### config.mk
export PLATFORM = asap7
export DESIGN_NAME = rv_fetch_queue_flat
export DESIGN_NICKNAME = d
export VERILOG_FILES = /design/src/rtl/rv_fetch_queue_pkg.sv /design/src/rtl/rv_fetch_queue_if.sv /design/src/rtl/rv_fetch_queue_fifo.sv /design/src/rtl/rv_fetch_queue.sv /design/src/flat_wrapper.sv
export SDC_FILE = /design/constraint.sdc
export NUM_CORES = 1
export LEC_CHECK = 0
export BUFFER_PORTS_ARGS = -buffer_cell BUFx2_ASAP7_75t_R
export CORE_MARGIN = 1.5
export CORE_UTILIZATION = 44
export CORNER = BC
export CTS_CLUSTER_DIAMETER = 5
export DETAILED_ROUTE_END_ITERATION = 10
export PLACE_DENSITY_LB_ADDON = 0.12
export SLEW_MARGIN = 20
export SYNTH_ARGS = -nofsm -noshare
export SYNTH_HDL_FRONTEND = slang
export SYNTH_SLANG_ARGS = --single-unit
### constraint.sdc
# times in ps, capacitances in fF
create_clock -name i_clk -period 420 [get_ports i_clk]
set_input_delay 63 -clock i_clk [delete_from_list [all_inputs] [get_ports i_clk]]
set_output_delay 63 -clock i_clk [all_outputs]
set_load 1 [all_outputs]
### src/rtl/rv_fetch_queue_pkg.sv
// Shared fetch/decode types for the rv_fetch_queue slice.
// Also holds the fetch FSM state encoding and PC step helper.
package rv_fetch_queue_pkg;

    localparam logic [31:0] INSN_BYTES = 32'd4;

    typedef struct packed {
        logic [31:0] pc;
        logic [31:0] instruction;
    } fetch_bus_t;

    typedef enum logic [1:0] {
        S_IDLE = 2'd0,
        S_REQ  = 2'd1,
        S_DROP = 2'd2
    } fetch_state_t;

    function automatic logic [31:0] next_addr(input logic [31:0] a);
        return a + INSN_BYTES;
    endfunction

endpackage

### src/rtl/rv_fetch_queue_if.sv
// Memory-port and decode-side signals of the fetch unit.
// master = fetch unit, slave = memory/decode environment.
interface rv_fetch_queue_if;
    import rv_fetch_queue_pkg::*;

    logic        o_mem_req;
    logic [31:0] o_mem_addr;
    logic        i_mem_ack;
    logic [31:0] i_mem_data;
    logic        o_valid;
    logic        i_ready;
    fetch_bus_t  o_bus;

    modport master (
        output o_mem_req,
        output o_mem_addr,
        input  i_mem_ack,
        input  i_mem_data,
        output o_valid,
        input  i_ready,
        output o_bus
    );

    modport slave (
        input  o_mem_req,
        input  o_mem_addr,
        output i_mem_ack,
        output i_mem_data,
        input  o_valid,
        output i_ready,
        input  o_bus
    );

endinterface

### src/rtl/rv_fetch_queue_fifo.sv
// Synchronous prefetch FIFO; flush wins over push and pop.
// Storage is not reset, only pointers and occupancy are.
module rv_fetch_fifo #(
    parameter int WIDTH = 64,
    parameter int DEPTH = 4,
    localparam int AW = $clog2(DEPTH),
    localparam int CW = AW + 1
) (
    input  logic             i_clk,
    input  logic             i_reset_n,
    input  logic             push,
    input  logic             pop,
    input  logic             flush,
    input  logic [WIDTH-1:0] wdata,
    output logic [WIDTH-1:0] rdata,
    output logic [CW-1:0]    count,
    output logic             full,
    output logic             empty
);

    localparam logic [CW-1:0] ONE   = CW'(1);
    localparam logic [CW-1:0] LIMIT = CW'(DEPTH);
    localparam logic [AW-1:0] PONE  = AW'(1);

    logic [WIDTH-1:0] mem [DEPTH];
    logic [AW-1:0]    rd_ptr;
    logic [AW-1:0]    wr_ptr;
    logic             do_push;
    logic             do_pop;

    assign full    = (count == LIMIT);
    assign empty   = (count == '0);
    assign do_push = push && !full;
    assign do_pop  = pop && !empty;
    assign rdata   = mem[rd_ptr];

    always_ff @(posedge i_clk) begin
        if (!i_reset_n) begin
            rd_ptr <= '0;
            wr_ptr <= '0;
            count  <= '0;
        end else if (flush) begin
            rd_ptr <= '0;
            wr_ptr <= '0;
            count  <= '0;
        end else begin
            if (do_push) begin
                wr_ptr <= wr_ptr + PONE;
            end
            if (do_pop) begin
                rd_ptr <= rd_ptr + PONE;
            end
            unique case ({do_push, do_pop})
                2'b10:   count <= count + ONE;
                2'b01:   count <= count - ONE;
                default: count <= count;
            endcase
        end
    end

    always_ff @(posedge i_clk) begin
        if (i_reset_n && !flush && do_push) begin
            mem[wr_ptr] <= wdata;
        end
    end

endmodule

### src/rtl/rv_fetch_queue.sv
// Instruction fetch unit: single-outstanding memory reads feeding
// a prefetch queue, with redirect flush and stale-response drop.
module rv_fetch_queue
    import rv_fetch_queue_pkg::*;
#(
    parameter logic [31:0] RESET_ADDR = 32'h0000_0000,
    parameter int          DEPTH      = 4
) (
    input  logic              i_clk,
    input  logic              i_reset_n,
    input  logic [31:0]       i_pc_target,
    input  logic              i_pc_select,
    rv_fetch_queue_if.master  fq
);

    localparam int            CW      = $clog2(DEPTH) + 1;
    localparam logic [CW-1:0] ONE     = CW'(1);
    localparam logic [CW-1:0] DEPTH_C = CW'(DEPTH);

    fetch_state_t  state_q, state_d;
    logic [31:0]   req_addr_q, req_addr_d;
    logic [31:0]   next_pc_q, next_pc_d;
    logic          push, pop;
    logic [CW-1:0] fifo_count, count_next;
    logic          fifo_full, fifo_empty;
    logic [63:0]   fifo_rdata;

    // A redirect cancels both queue sides in the same cycle.
    assign push = (state_q == S_REQ) && fq.i_mem_ack
               && !i_pc_select && !fifo_full;
    assign pop  = !fifo_empty && fq.i_ready && !i_pc_select;

    rv_fetch_fifo #(
        .WIDTH (64),
        .DEPTH (DEPTH)
    ) u_fifo (
        .i_clk     (i_clk),
        .i_reset_n (i_reset_n),
        .push      (push),
        .pop       (pop),
        .flush     (i_pc_select),
        .wdata     ({req_addr_q, fq.i_mem_data}),
        .rdata     (fifo_rdata),
        .count     (fifo_count),
        .full      (fifo_full),
        .empty     (fifo_empty)
    );

    always_comb begin
        count_next = fifo_count;
        unique case ({push, pop})
            2'b10:   count_next = fifo_count + ONE;
            2'b01:   count_next = fifo_count - ONE;
            default: count_next = fifo_count;
        endcase
    end

    always_comb begin
        state_d    = state_q;
        req_addr_d = req_addr_q;
        next_pc_d  = next_pc_q;
        unique case (state_q)
            S_IDLE: begin
                if (i_pc_select) begin
                    state_d    = S_REQ;
                    req_addr_d = i_pc_target;
                    next_pc_d  = i_pc_target;
                end else if (count_next < DEPTH_C) begin
                    state_d    = S_REQ;
                    req_addr_d = next_pc_q;
                end
            end
            S_REQ: begin
                if (i_pc_select && fq.i_mem_ack) begin
                    req_addr_d = i_pc_target;
                    next_pc_d  = i_pc_target;
                end else if (i_pc_select) begin
                    // The bus cycle must still complete at req_addr.
                    state_d   = S_DROP;
                    next_pc_d = i_pc_target;
                end else if (fq.i_mem_ack) begin
                    next_pc_d = next_addr(req_addr_q);
                    if (count_next < DEPTH_C) begin
                        req_addr_d = next_addr(req_addr_q);
                    end else begin
                        state_d = S_IDLE;
                    end
                end
            end
            S_DROP: begin
                if (i_pc_select && fq.i_mem_ack) begin
                    state_d    = S_REQ;
                    req_addr_d = i_pc_target;
                    next_pc_d  = i_pc_target;
                end else if (i_pc_select) begin
                    next_pc_d = i_pc_target;
                end else if (fq.i_mem_ack) begin
                    state_d    = S_REQ;
                    req_addr_d = next_pc_q;
                end
            end
            default: state_d = S_IDLE;
        endcase
    end

    always_ff @(posedge i_clk) begin
        if (!i_reset_n) begin
            state_q    <= S_IDLE;
            req_addr_q <= RESET_ADDR;
            next_pc_q  <= RESET_ADDR;
        end else begin
            state_q    <= state_d;
            req_addr_q <= req_addr_d;
            next_pc_q  <= next_pc_d;
        end
    end

    assign fq.o_mem_req  = (state_q == S_REQ) || (state_q == S_DROP);
    assign fq.o_mem_addr = req_addr_q;
    assign fq.o_valid    = !fifo_empty;
    assign fq.o_bus      = fifo_empty ? '0 : fetch_bus_t'(fifo_rdata);

endmodule

### src/flat_wrapper.sv
// flat-port wrapper written by rule: the top's interface ports become plain ports
module rv_fetch_queue_flat import rv_fetch_queue_pkg::*;
#(
    parameter logic [31:0] RESET_ADDR = 32'h0000_0000,
    parameter int          DEPTH      = 4
)
  (i_clk, i_reset_n, i_pc_target, i_pc_select, fq_o_mem_req, fq_o_mem_addr, fq_i_mem_ack, fq_i_mem_data, fq_o_valid, fq_i_ready, fq_o_bus);
  rv_fetch_queue_if fq_i ();
  input  logic i_clk;
  input  logic i_reset_n;
  input  logic [31:0] i_pc_target;
  input  logic i_pc_select;
  output wire logic [$bits(fq_i.o_mem_req)-1:0] fq_o_mem_req;
  output wire logic [$bits(fq_i.o_mem_addr)-1:0] fq_o_mem_addr;
  input wire logic [$bits(fq_i.i_mem_ack)-1:0] fq_i_mem_ack;
  input wire logic [$bits(fq_i.i_mem_data)-1:0] fq_i_mem_data;
  output wire logic [$bits(fq_i.o_valid)-1:0] fq_o_valid;
  input wire logic [$bits(fq_i.i_ready)-1:0] fq_i_ready;
  output wire logic [$bits(fq_i.o_bus)-1:0] fq_o_bus;
  assign fq_o_mem_req = fq_i.o_mem_req;
  assign fq_o_mem_addr = fq_i.o_mem_addr;
  assign fq_i.i_mem_ack = fq_i_mem_ack;
  assign fq_i.i_mem_data = fq_i_mem_data;
  assign fq_o_valid = fq_i.o_valid;
  assign fq_i.i_ready = fq_i_ready;
  assign fq_o_bus = fq_i.o_bus;
  rv_fetch_queue #(.RESET_ADDR(RESET_ADDR), .DEPTH(DEPTH)) u_core (.i_clk(i_clk), .i_reset_n(i_reset_n), .i_pc_target(i_pc_target), .i_pc_select(i_pc_select), .fq(fq_i));
endmodule
== Yosys cells after proc, flatten, opt, wreduce, memory -nomap -nowiden ==
Memory sizes are Yosys's and may differ from the RTL's. A register that Yosys moved wholly into a read port is not among the register bits.
Cells that the tools add are included.

* Memory bits (writable): 256
* Register bits: 73
* Bits of input ports: 69
* Memories kept: 1

{| class="wikitable"
|+ Memories
! name !! words !! bits a word !! read ports !! clocked after memory_dff !! wr ports !! RTL line !! text
|-
| u_core.u_fifo.mem || 4 || 64 || 1 || 1 || 1 || rv_fetch_queue_fifo.sv:25 || <nowiki>logic [WIDTH-1:0] mem [DEPTH];</nowiki>
|}

* Magnitude comparators: 1
* Reduce and logical (&&, ||, !) cells: 22
* Bitwise operators: 1
* Multiplexer cells: 33
* $add $sub $neg: 5
* Equality and inequality tests: 17

{| class="wikitable"
|+ Operators by type and width
! kind !! number
|-
| $mux W32 || 14
|-
| $pmux W32 S3 || 2
|-
| $mux W64 || 1
|-
| $add A32 B3 Y32 const B || 1
|-
| $mux W2 || 11
|-
| $ne A3 B3 Y1 const B || 5
|-
| $pmux W3 S2 || 2
|-
| $logic_and A1 B1 Y1 || 10
|-
| $ne A3 B2 Y1 const B || 3
|-
| $reduce_and A7 Y1 || 1
|-
| $eq A2 B1 Y1 const B || 3
|-
| $eq A2 B2 Y1 const B || 3
|-
| $pmux W2 S3 || 1
|-
| $reduce_and A6 Y1 || 1
|-
| $add A2 B1 Y2 const B || 2
|-
| $ne A4 B4 Y1 const B || 1
|-
| $add A3 B1 Y3 const B || 1
|-
| $eq A3 B3 Y1 const B || 1
|-
| $logic_not A1 Y1 || 3
|-
| $logic_not A3 Y1 || 1
|-
| $lt A3 B3 Y1 const B || 1
|-
| $reduce_bool A3 Y1 || 1
|-
| $sub A3 B1 Y3 const B || 1
|-
| $logic_not A2 Y1 || 1
|-
| 7 further kinds || 8
|}

== Longest topological paths before layout ==
Gate-level depths: netlist of run 1.

* Depth in word-level cells: 12
* Gate-level depth with buffers: 9
* Gate-level depth less buffers: 6

== Hierarchy ==
A second synthesis of run 1 with hierarchy kept.

* Cells, all modules: 2,153
* Area total of the unflattened synthesis: 264.160 um2

{| class="wikitable"
|+ Modules (own cells, without submodules)
! module !! instances !! cells each !! sequential area each (um2) !! area each (um2)
|-
| rv_fetch_fifo || 1 || 1,467 || 77.274 || 181.900
|-
| rv_fetch_queue || 1 || 686 || 19.246 || 82.260
|}

== Worst setup path before layout of run 1 ==
No wires, ideal clock.

* Kind: input to register
* Start point: input fq_i_mem_ack
* End point: register u_core.req_addr_q[30], in the netlist u_core.fq.o_mem_addr[30]
* Setup time: 9.0 ps
* Data arrival time: 256.9 ps
* Setup slack: 154.2 ps
* Buffers on the path: 2
* Required time: 411.0 ps
* Stages: 8
* Cells stage by stage: BUFx3 > INVx1 > OR5x1 > OA21x2 > OR3x1 > AND2x2 > BUFx3 > OA221x2

* Cells in the longest elaborated chain, start to end: 8
* Elaborated cells between the ends (all ways): 18
* Classes of those cells: order compare (1); eq/ne (8); mux (4); reduce/logical (5)

{| class="wikitable"
|+ RTL lines
! element !! RTL line !! text
|-
| start: declaration || flat_wrapper.sv:15 || <nowiki>input wire logic [$bits(fq_i.i_mem_ack)-1:0] fq_i_mem_ack;</nowiki>
|-
| $logic_and A1 B1 Y1 || rv_fetch_queue.sv:29 || <nowiki>assign push = (state_q == S_REQ) && fq.i_mem_ack</nowiki>
|-
| $logic_and A1 B1 Y1 (2 in series) || rv_fetch_queue.sv:30 || <nowiki>&& !i_pc_select && !fifo_full;</nowiki>
|-
| $eq A2 B1 Y1 or $eq A2 B2 Y1 (tied branches) || rv_fetch_queue.sv:51 || <nowiki>unique case ({push, pop})</nowiki>
|-
| $pmux W3 S2 || rv_fetch_queue.sv:51 ||
|-
| $lt A3 B3 Y1 || rv_fetch_queue.sv:68, rv_fetch_queue.sv:83 ||
|-
| $ne A3 B3 Y1 (no line) or $ne A3 B2 Y1 (tied branches) || -- ||
|-
| $reduce_and A7 Y1 (no line) || -- ||
|-
| end signal: assignment || rv_fetch_queue.sv:113 || <nowiki>req_addr_q <= req_addr_d;</nowiki>
|-
| end: declaration || rv_fetch_queue.sv:21 || <nowiki>logic [31:0] req_addr_q, req_addr_d;</nowiki>
|}

Several ways; a longest one is shown, not always the timed one.
A chain may end at the register's enable or synchronous reset.

==> results by group, run 1 <==
Route
  – WL M2: 2700 µm
  – Detail-routed via count per cell: 7.84
  – Via count: 18000
  – Iteration-0 DRC count of the detailed router: 498
  – Routed wirelength normalized by instance count: 2.62 µm
  – Number of antenna-violating nets in the routed design: 0
  – Post-route DRC violation count: 0
  – Top layer reached by signal wires: M5
  – Total M3 wirelength after detailed routing: 2520 µm
  – Detailed-router iteration count before antenna repair: 4
  – Total routed wirelength: 6020 µm
  – Length of routed M4 wiring: 634 µm

Clock tree
  – Number of H-tree levels: 2
  – Number of resized instances in the post-cts repair step: 0
  – Insertion delay to the later sink of the worst-skew pair: 78 ps
  – Clock-pin slew reported for the worst setup and hold paths after clock tree synthesis: 9 ps
  – Total clock buffers created by CTS: 54
  – Clock tree from TritonCTS: built
  – Clock root buffer master: BUFx8
  – TritonCTS sink count: 331
  – Maximum buffer depth of the clock tree: 3

Power
  – Pwr Total: 4270 µW
  – VDD IR-drop max: 4290 µV
  – Static leakage: 0.199 µW
  – Pwr dens: 15100 nW/µm²

Setup path
  – Crit path max fanout: 46
  – Sort of element at the start of the critical path: flop
  – Worst path required time: 357 ps
  – Crit path capture type: output pin
  – Critical path arrival: 306 ps
  – Setup CP Type: flop to output pin

Logic synthesis
  – Number of distinct library cell variants in the gate-level netlist after synthesis: 34
  – Nets in the synthesized netlist: 2065
  – Mapped Avg Cell Area: 0.124 µm²
  – Synthesis-stage register bit count: 331
  – Netlist area before placement: 248 µm²
  – Post-Syn Instances: 1996
  – Sequential area share after synthesis: 38.9%
  – Count of warnings emitted by yosys: 1

GRT
  – Overall fraction of global-route tracks in use: 9.90%
  – Largest net degree at the start of global routing: 67
  – Number of global-route vias before repair: 15600
  – GRT overflow: 0
  – Global-route wire length before repair: 8970 µm

Timing
  – Max-slew headroom: 45.7%
  – Upper clock frequency limit: 2.71 GHz
  – Actual transition at the worst max-transition pin: 174 ps
  – Final-layout setup total negative slack: 0 ps
  – Final clock skew: 9.52 ps
  – Number of hold violations in the final report: 0
  – Final critical-path required period: 369 ps
  – Portion of the clock cycle consumed by the worst path in the final layout: 87.9%
  – Setup repair after global routing missed its margin: false
  – Number of failing setup endpoints in the final timing report: 0
  – Final slew viol count: 0

Cells and area
  – N_diodes: 0
  – Share of post-route cells with drive strength above 1: 41.1%
  – Finished layout cell area: 282 µm²
  – Synth-to-layout area growth: 13.8%
  – Final layout net count: 2152

Floorplanning
  – Number of ports placed on the die boundary: 167
  – DIE HEIGHT: 26.7 µm
  – Horiz. Die Dim: 26.7 µm
  – Effective utilization at floorplan: 44.5%
  – Placeable core region: 557 µm²
  – Die footprint: 715 µm²
  – Number of standard-cell rows in the floorplan: 87

Place
  – Placed cell area: 255 µm²
  – Last weighted congestion value of the routability-driven placer: 0.553
  – Port bufs: 166
  – Sum of net half-perimeters after detailed placement: 3990 µm

Min path
  – Worst min-delay path class: input pin to flop

Status
  – Result of the run: finished clean

Job
  – Number of violations of the max-capacitance limit: 0
-- worst max-delay path, cell delays in order (launching register included) --
cell      delay (ps)
DFFHQNx1          39
INVx1             39
BUFx3             51
OA211x2           50
OA21x2            19
BUFx2             15
-- routing by layer --
metal / vias to the layer above / global-route usage [%]
M2: 9885 / 25.9
M6: 0 / 0
M4: 173 / 3.49
M3: 1004 / 17.2
M1: 6974 / -
M7: - / 0
M5: 0 / 2.14
-- cells in the mapped netlist --
cell,number,area share [%]
AO222x2,6,0.42
INVx2,1,0.024
NOR3x1,5,0.32
OA21x2,239,9.8
BUFx2,177,5.2
OA31x2,1,0.088
XNOR2x2,20,1.3
XOR2x2,2,0.13
BUFx3,7,0.25
INVx1,206,3.6
NAND2x1,271,9.6
OA222x2,5,0.35
AO21x1,183,6.5
OA211x2,170,8.0
AND2x2,96,3.4
OR5x1,6,0.28
AOI221x1,2,0.16
OR4x1,23,0.95
AO32x1,17,0.80
DFFHQNx1,331,39
OR2x2,5,0.18
AOI21x1,14,0.66
OAI21x1,9,0.42
AO31x2,1,0.094
AOI22x1,1,0.059
AO22x1,4,0.21
OA221x2,3,0.28
AOI211x1,8,0.56
AND4x1,14,0.58
AO211x2,3,0.28
OR3x1,29,1.0
AO221x1,29,1.7
NOR2x1,91,3.2
AND3x1,17,0.60
-- cell families (layout without fill, tap and decap cells) --
kind of cell / after synthesis / count (layout) / share of synthesized area [%]
AOI/OAI and AO/OA: 695 / 695 / 30.4
and+or+nand+nor: 557 / 557 / 20.1
xor gates and xnor gates: 22 / 22 / 1.42
DFF: 331 / 331 / 38.9
buffers and inverters: 391 / 522 / 9.11
-- final timing paths --
kind                                              start                       end  slack [ps]  cells after the start
worst max-delay path                               flop               fq_o_bus[6]          51                      5
worst min-delay path                  fq_i_mem_data[19]  u_core.u_fifo.mem[1][19]           4                      2
worst max register to register        u_core.state_q[1]  u_core.fq.o_mem_addr[22]          82                      6
worst min register to register  u_core.fq.o_mem_addr[0]  u_core.u_fifo.mem[3][32]          42                      2
-- state kept, by name, summed over array words and instances, names as in the netlist, named ones only --
signal                cells
u_core.state_q            2
u_core.u_fifo.rd_ptr      2
u_core.next_pc_q         32
u_core.u_fifo.wr_ptr      2
u_core.u_fifo.mem       256
u_core.u_fifo.count       3
u_core.fq.o_mem_addr     32
-- area by class of cell --
| cell class | instances | area (µm²) |
|---|---|---|
| Tap cell | 174 | 5.07 |
| Inverter | 207 | 9.07 |
| Clock buffer | 77 | 22.2 |
| Multi-Input combinational cell | 1274 | 129 |
| Sequential cell | 331 | 96.5 |
| Fill cell | 2906 | 275 |
| Clock inverter | 23 | 3.35 |
| Timing Repair Buffer | 215 | 16.9 |
-- through the flow --
| stage | hold slack [ps] | setup slack, ps | cells | util (%) |
|---|---|---|---|---|
| floorplan | 43.6 | 154 | 1996 | - |
| global placement | 44.5 | 85.6 | 2184 | 45.8 |
| detailed placement | 44.5 | 81.6 | 2185 | 45.8 |
| CTS | 0.145 | 46.5 | 2300 | 50.6 |
| global route | 0.247 | 34.2 | 2301 | 50.6 |
| finish | 4.37 | 50.9 | 2301 | 50.6 |
-- report_power, final --
part	switching (µW)	internal, µW
clock	704	1550
combinational	218	329
sequential	105	1360
-- cells in the final DEF (no fill, tap or decap), types with 17 or more instances in the layout --
| master | count |
|---|---|
| DFFHQNx1 | 330 |
| NAND2x1 | 271 |
| OA21x2 | 239 |
| INVx1 | 206 |
| BUFx2 | 186 |
| AO21x1 | 183 |
| OA211x2 | 170 |
| AND2x2 | 96 |
| NOR2x1 | 91 |
| BUFx16f | 49 |
| OR3x1 | 29 |
| AO221x1 | 29 |
| OR4x1 | 21 |
| BUFx3 | 21 |
| XNOR2x2 | 20 |
| AND3x1 | 17 |
| AO32x1 | 17 |
-- timing repair --
| action | in CTS | in global routing |
|---|---|---|
| endpoints found under the hold margin | 26 | 1 |
| setup buffers | 0 | 0 |
| hold buffers | 15 | 1 |
No activity file was read; power rests on OpenSTA's default activity.
==> run 2: changes to the inputs <==
Settings changed: ABC_AREA set to 1.
==> run 2 against run 1 <==
  * Maximum frequency shrank 7.5%
  * Critical path depth rose by 1
  * Core utilization rose by 0.75 points
  * Hold slack gained 0.40 ps
  * Flip-flop and latch count stayed put
  * Clock power grew 4%
  * Clock skew is 0.45 ps higher
  * Global-route usage fell by 0.24 points
  * Area after synthesis is 5.6% higher
  * Combinational power up 83%
  * Worst setup slack got worse by 30 ps
==> results by group, run 2 <==
Clock tree
  – Clock root buffer master: BUFx8
  – TritonCTS sink count: 331 (unchanged)
  – Number of resized instances in the post-cts repair step: 0 (unchanged)
  – Setup repair bufs after CTS: 0 (unchanged)
  – Clock tree from TritonCTS: built
  – Clock-pin slew reported for the worst setup and hold paths after clock tree synthesis: 9 ps (about the same)
  – Insertion delay to the later sink of the worst-skew pair: 81 ps (+3 ps)
  – Total clock buffers created by CTS: 59 (+9.3%)
  – Maximum buffer depth of the clock tree: 3 (unchanged)
  – Number of H-tree levels: 2 (unchanged)

Floorplanning
  – Placeable core region: 585 µm² (+5.1%)
  – Effective utilization at floorplan: 44.7% (+0.22 points)
  – Horiz. Die Dim: 27.4 µm (+2.5%)
  – DIE HEIGHT: 27.4 µm (+2.5%)
  – Number of ports placed on the die boundary: 167 (unchanged)
  – Die footprint: 750 µm² (+5.0%)
  – Number of standard-cell rows in the floorplan: 89 (+2.3%)

Route
  – Post-route DRC violation count: 0 (unchanged)
  – Length of routed M4 wiring: 510 µm (-20%)
  – Total M3 wirelength after detailed routing: 2880 µm (+14%)
  – Routed wirelength normalized by instance count: 2.53 µm (-3.1%)
  – Detailed-router iteration count before antenna repair: 4 (unchanged)
  – Detail-routed via count per cell: 7.72 (-1.6%)
  – Iteration-0 DRC count of the detailed router: 326 (-35%)
  – Total routed wirelength: 6210 µm (+3.1%)
  – Number of antenna-violating nets in the routed design: 0 (unchanged)
  – Via count: 18900 (+4.8%)
  – WL M2: 2630 µm (-2.6%)

Timing
  – Setup repair after global routing missed its margin: false
  – Hold WS: 4.77 ps (+0.398 ps)
  – Upper clock frequency limit: 2.51 GHz (-7.5%)
  – Final-layout setup total negative slack: 0 ps (unchanged)
  – Actual transition at the worst max-transition pin: 209 ps (+35.8 ps)
  – Portion of the clock cycle consumed by the worst path in the final layout: 95.0% (+7.1 points)
  – Final slew viol count: 0 (unchanged)
  – Max-slew headroom: 34.5% (-11 points)
  – Number of failing setup endpoints in the final timing report: 0 (unchanged)
  – Worst-case setup margin in the final layout: 21.0 ps (-29.9 ps)
  – Number of hold violations in the final report: 0 (unchanged)
  – Final clock skew: 9.96 ps (+0.447 ps)
  – Final critical-path required period: 399 ps (+29.9 ps)

Min path
  – Worst min-delay path class: input pin to flop

Logic synthesis
  – Post-synth ARST share: 0% (unchanged)
  – Nets in the synthesized netlist: 2155 (+4.4%)
  – Netlist area before placement: 262 µm² (+5.6%)
  – Post-Syn Instances: 2086 (+4.5%)
  – Count of warnings emitted by yosys: 1 (unchanged)
  – Sequential area share after synthesis: 36.9% (-2.1 points)
  – Commonest cells in the netlist: 390 x NAND2x1, 331 x DFFHQNx1, 298 x AO21x1
  – Cell with the most instances after synthesis: NAND2x1
  – Biggest area consumer among synthesized cells: DFFHQNx1
  – Most common flop cell mapped by yosys: DFFHQNx1
  – Mapped Avg Cell Area: 0.125 µm² (+1.1%)
  – Synthesis-stage register bit count: 331 (unchanged)
  – Area share of the leading cell type in the synthesized netlist: 36.9% (-2.1 points)
  – Number of distinct library cell variants in the gate-level netlist after synthesis: 33 (-2.9%)
  – Cell types with the largest area share after synthesis: DFFHQNx1 37%, NAND2x1 13%, OA21x2 11%

Setup path
  – Worst path required time: 357 ps (about the same)
  – Sort of element at the start of the critical path: flop
  – Crit path max fanout: 39 (-15%)
  – Setup CP Type: flop to output pin
  – Critical path arrival: 336 ps (+30 ps)
  – Crit path capture type: output pin

Cells and area
  – Number of standard cells in the layout, taps in and fillers out: 2449 (+6.4%)
  – Multi-input gate area in the final layout: 148 µm² (+15%)
  – # fillers: 2983 (+2.6%)
  – Register bank with the most flops: u_core.u_fifo.mem
  – Number of flip-flops in the largest register: 256 (unchanged)
  – Commonest non-fill, non-tap cell in the layout: NAND2x1
  – Synth-to-layout area growth: 14.9%
  – N_diodes: 0 (unchanged)
  – Final layout net count: 2293 (+6.6%)
  – Area used by sequential logic in the layout: 96.5 µm² (unchanged)
  – Share of post-route cells with drive strength above 1: 33.1% (-8.0 points)
  – Commonest cells after routing, fill and taps aside: 388 x NAND2x1, 329 x DFFHQNx1, 298 x AO21x1, 274 x OA21x2, 200 x BUFx2

Power
  – Portion of total power attributed to combinational logic: 20.3% (+7.5 points)
  – Sequential fraction of design power: 31.9% (-2.5 points)
  – Static leakage: 0.200 µW (+0.66%)
  – Reported net switching power: 1350 µW (+32%)
  – Net Sw Frac: 27.6% (+3.5 points)
  – Cell-internal power: 3560 µW (+9.9%)
  – VDD IR-drop max: 5930 µV (+38%)
  – Pwr dens: 16300 nW/µm² (+8.0%)
  – Clock share of power: 47.7% (-5.0 points)

Place
  – Last weighted congestion value of the routability-driven placer: 0.537 (-2.9%)
  – Port bufs: 166 (unchanged)
  – Sum of net half-perimeters after detailed placement: 4030 µm (+0.81%)
  – Pre-CTS worst setup slack: 77.4 ps (-4.18 ps)
  – Number of placed cells counting well taps: 2312 (+5.8%)

GRT
  – GRT overflow: 0 (unchanged)
  – Largest net degree at the start of global routing: 129 (+93%)
  – Global-route wire length before repair: 9490 µm (+5.8%)
  – Number of global-route vias before repair: 17200 (+9.7%)
  – Overall fraction of global-route tracks in use: 9.66% (-0.24 points)

Status
  – Result of the run: finished clean

Job
  – Number of violations of the max-capacitance limit: 0 (unchanged)
==> run 2: cell count changes in the layout (fill, tap and decap cells not counted), sizes merged, moves of 39 or more <==
| cell | delta |
|---|---|
| AND2 | -62 |
| AO21 | +115 |
| AOI21 | +99 |
| INV | -97 |
| NAND2 | +123 |
| NOR2 | +39 |
| OA211 | -139 |
| OAI21 | +58 |
==> run 2: worst max-delay path, cell delays in order (launching register included) <==
cell and delay [ps]:
DFFHQNx1 64, INVx3 16, NOR2x2 11, BUFx3 38
NOR2x1 38, INVx1 51, BUFx2 26
==> run 2: routing by layer <==
layer	up-vias	GRT usage (%)	part of all wire (%)
M7	-	0	0
M1	7342	-	-
M4	187	2.80	8.2
M2	10500	23.5	42
M6	0	0	0
M3	880	18.7	46
M5	0	2.06	3.0
==> run 2: power by group through the flow <==
stage,sequential [µW],clock [µW],combinational (µW)
2_1_floorplan,1590,0,847
3_3_place_gp,1600,0,988
3_5_place_dp,1600,0,993
4_1_cts,1570,2360,1000
5_1_grt,1580,2420,1050
6_report,1570,2350,999
==> run 2: cell type report <==
cell class	instances	area share (%)
clock buffers	83	7.65
repair buffers	237	6.18
multi-input cells	1486	49.4
clock inverters	25	1.30
inverters	109	1.65
well taps	178	1.73
flip-flops and latches	331	32.1
==> run 2: kinds of logic after synthesis <==
logic type               count (synthesis)  synth area share, %
AND/OR/NAND/NOR                        614                 21.0
XOR/XNOR                                23                 1.41
AO/OA/AOI/OAI                          848                 34.2
flip-flops                             331                 36.9
adder cells (fa/ha/maj)                  1               0.0501
buffers and inverters                  269                 6.44
==> run 2: final timing paths <==
kind	from	to	slack (ps)	cells past startpoint
worst max-delay path	u_core.state_q[1]	fq_o_mem_req	21	6
worst min-delay path	fq_i_mem_data[8]	u_core.u_fifo.mem[0][8]	5	2
worst max register to register	u_core.state_q[1]	u_core.fq.o_mem_addr[26]	92	11
worst min register to register	u_core.next_pc_q[16]	u_core.next_pc_q[16]	42	1
==> run 2: timing repair <==
action / CTS / global route
endpoints found under the setup margin: 0 / 0
hold endpoints to repair: 69 / 12
hold buffers: 24 / 5
==> run 2: through the flow <==
| stage | total power [µW] | util, % | area, µm² |
|---|---|---|---|
| global route | 5040 | 51.4 | 301 |
| CTS | 4940 | 51.3 | 300 |
| detailed placement | 2590 | 46.4 | 272 |
| global placement | 2590 | 46.4 | 272 |
| floorplan | 2430 | - | 262 |
| finish | 4910 | 51.4 | 301 |
==> run 3: changes to the inputs <==
Settings changed: CORE_UTILIZATION 44 to 40.
Clock period 420 ps to 400 ps, I/O delays scaled along.
==> run 3 against run 2 <==
  * Routed wire length up 1.9%
  * First-iteration DRC count down 21%
  * Sequential share of layout area down 0.33 points
  * Core utilization down 4.5 points
  * Clock skew down 1.0 ps
  * Worst setup slack better by 9.9 ps
  * Cell count up 2.6%
  * Final area up 1.0%
  * Global-route usage down 0.54 points
  * Critical path type unchanged
  * Critical endpoint unchanged
==> results by group, run 3 (synthesis results as in run 2) <==
Status
  – Result of the run: finished clean

Clock tree
  – Insertion delay to the later sink of the worst-skew pair: 78 ps (-3 ps)
  – Number of H-tree levels: 2 (unchanged)
  – Maximum buffer depth of the clock tree: 3 (unchanged)
  – TritonCTS sink count: 331 (unchanged)
  – Total clock buffers created by CTS: 59 (unchanged)
  – Number of resized instances in the post-cts repair step: 0 (unchanged)
  – Clock-pin slew reported for the worst setup and hold paths after clock tree synthesis: 8 ps (about the same)
  – Clock root buffer master: BUFx8
  – Clock tree from TritonCTS: built

Timing
  – Actual transition at the worst max-transition pin: 221 ps (+12.0 ps)
  – Final critical-path required period: 369 ps
  – Upper clock frequency limit: 2.71 GHz
  – Portion of the clock cycle consumed by the worst path in the final layout: 92.3%
  – Worst-case setup margin in the final layout: 30.9 ps (+9.90 ps)
  – Setup repair after global routing missed its margin: false
  – Number of failing setup endpoints in the final timing report: 0 (unchanged)
  – Final clock skew: 8.94 ps (-1.02 ps)
  – Number of hold violations in the final report: 0 (unchanged)
  – Final slew viol count: 0 (unchanged)
  – Max-slew headroom: 30.8% (-3.7 points)
  – Final-layout setup total negative slack: 0 ps (unchanged)

Route
  – Total routed wirelength: 6330 µm (+1.9%)
  – Detail-routed via count per cell: 7.52 (-2.6%)
  – Number of antenna-violating nets in the routed design: 0 (unchanged)
  – Post-route DRC violation count: 0 (unchanged)
  – Detailed-router iteration count before antenna repair: 4 (unchanged)
  – Iteration-0 DRC count of the detailed router: 258 (-21%)
  – Via count: 18900 (-0.090%)
  – Routed wirelength normalized by instance count: 2.52 µm (-0.65%)

Job
  – Number of violations of the max-capacitance limit: 0 (unchanged)

Cells and area
  – Final layout net count: 2295 (+0.087%)
  – Synth-to-layout area growth: 16.1%
  – Commonest cells after routing, fill and taps aside: 388 x NAND2x1, 329 x DFFHQNx1, 298 x AO21x1, 274 x OA21x2, 203 x BUFx2
  – Finished layout cell area: 304 µm² (+1.0%)
  – Share of post-route cells with drive strength above 1: 33.3% (+0.15 points)
  – Commonest non-fill, non-tap cell in the layout: NAND2x1
  – Register bank with the most flops: u_core.u_fifo.mem
  – Number of flip-flops in the largest register: 256 (unchanged)
  – N_diodes: 0 (unchanged)
  – # fillers: 3327 (+12%)

Setup path
  – Crit path capture type: output pin
  – Crit path max fanout: 39 (unchanged)
  – Worst path required time: 340 ps (-17 ps)
  – Critical path arrival: 309 ps (-27 ps)
  – Setup CP Type: flop to output pin
  – Sort of element at the start of the critical path: flop

Power
  – Pwr dens: 17300 nW/µm² (+6.1%)
  – Static leakage: 0.202 µW (+0.55%)
  – Sequential fraction of design power: 31.2% (-0.7 points)
  – Reported net switching power: 1410 µW (+4.3%)
  – Clock share of power: 48.9% (+1.2 points)
  – Cell-internal power: 3860 µW (+8.3%)
  – Portion of total power attributed to combinational logic: 19.9% (-0.4 points)
  – VDD IR-drop max: 6000 µV (+1.2%)
  – Net Sw Frac: 26.8% (-0.74 points)

Floorplanning
  – Number of ports placed on the die boundary: 167 (unchanged)
  – Effective utilization at floorplan: 40.4% (-4.3 points)
  – Horiz. Die Dim: 28.6 µm (+4.3%)
  – Placeable core region: 648 µm² (+11%)
  – DIE HEIGHT: 28.6 µm (+4.3%)
  – Number of standard-cell rows in the floorplan: 94 (+5.6%)
  – Die footprint: 817 µm² (+8.9%)

GRT
  – Largest net degree at the start of global routing: 129 (unchanged)
  – Number of global-route vias before repair: 17300 (+0.88%)
  – Overall fraction of global-route tracks in use: 9.12% (-0.54 points)
  – GRT overflow: 0 (unchanged)
  – Global-route wire length before repair: 9700 µm (+2.2%)

Place
  – Sum of net half-perimeters after detailed placement: 4140 µm (+2.9%)
  – Port bufs: 166 (unchanged)
  – Placed cell area: 273 µm² (+0.57%)
  – Pre-CTS worst setup slack: 69.8 ps (-7.63 ps)
  – Last weighted congestion value of the routability-driven placer: 0.544 (+1.3%)

Min path
  – Worst min-delay path class: input pin to flop
run 3: changes by cell type in the layout (fill, tap and decap cells not counted), sizes merged:
cell	before	now
BUF	320	327
INV	129	127
run 3: power by group through the flow:
stage / Clock [µW] / Sequential, µW / Combinational (µW)
6_report: 2580 / 1650 / 1050
5_1_grt: 2650 / 1650 / 1100
4_1_cts: 2600 / 1650 / 1050
3_5_place_dp: 0 / 1680 / 1040
3_3_place_gp: 0 / 1680 / 1040
2_1_floorplan: 0 / 1670 / 890
run 3: through the flow:
stage / std cells / hold WS [ps] / power [µW] / util [%]
finish: 2512 / 10.3 / 5270 / 46.9
detailed placement: 2369 / 41.7 / 2720 / 42.1
global route: 2512 / 6.33 / 5410 / 46.9
floorplan: 2086 / 40.7 / 2560 / -
CTS: 2512 / 5.27 / 5300 / 46.9
global placement: 2369 / 42.0 / 2720 / 42.1
run 3: worst max-delay path, stage by stage (launching register included):
cell and delay [ps]:
DFFHQNx1 63, INVx3 16, NOR2x2 11, BUFx3 32, NOR2x1 25, INVx1 44, BUFx2 26
run 3: area by class of cell:
cell class                      instances  area [µm²]  share of cell area, %
Inverter                              109        4.96                   1.63
Tap cell                              236        6.88                   2.27
Clock buffer                           88        24.8                   8.17
Clock inverter                         23        3.44                   1.13
Sequential cell                       331        96.5                   31.8
Multi-Input combinational cell       1486         148                   48.9
Timing Repair Buffer                  239        18.7                   6.14
run 3: repair_timing:
item,in CTS,in global routing
setup endpoints to repair,0,0
hold endpoints to repair,120,0
hold buffers,32,0
setup buffers,0,0
run 3: metal layers:
layer / track usage [%] / routed length [µm] / vias up
M5: 2.12 / 190 / 0
M2: 22.6 / 2760 / 10500
M6: 0 / 0 / 0
M1: - / - / 7349
M3: 17.6 / 2910 / 832
M4: 2.19 / 469 / 172
M7: 0 / 0 / -
run 3: path summary, 6_finish.rpt:
kind / start / end / slack [ps] / cells past startpoint
worst max-delay path: u_core.state_q[1] / fq_o_mem_req / 31 / 6
worst min-delay path: fq_i_mem_ack / u_core.state_q[1] / 10 / 3
worst max register to register: u_core.u_fifo.count[0] / u_core.fq.o_mem_addr[31] / 92 / 10
worst min register to register: u_core.next_pc_q[15] / u_core.next_pc_q[15] / 42 / 1
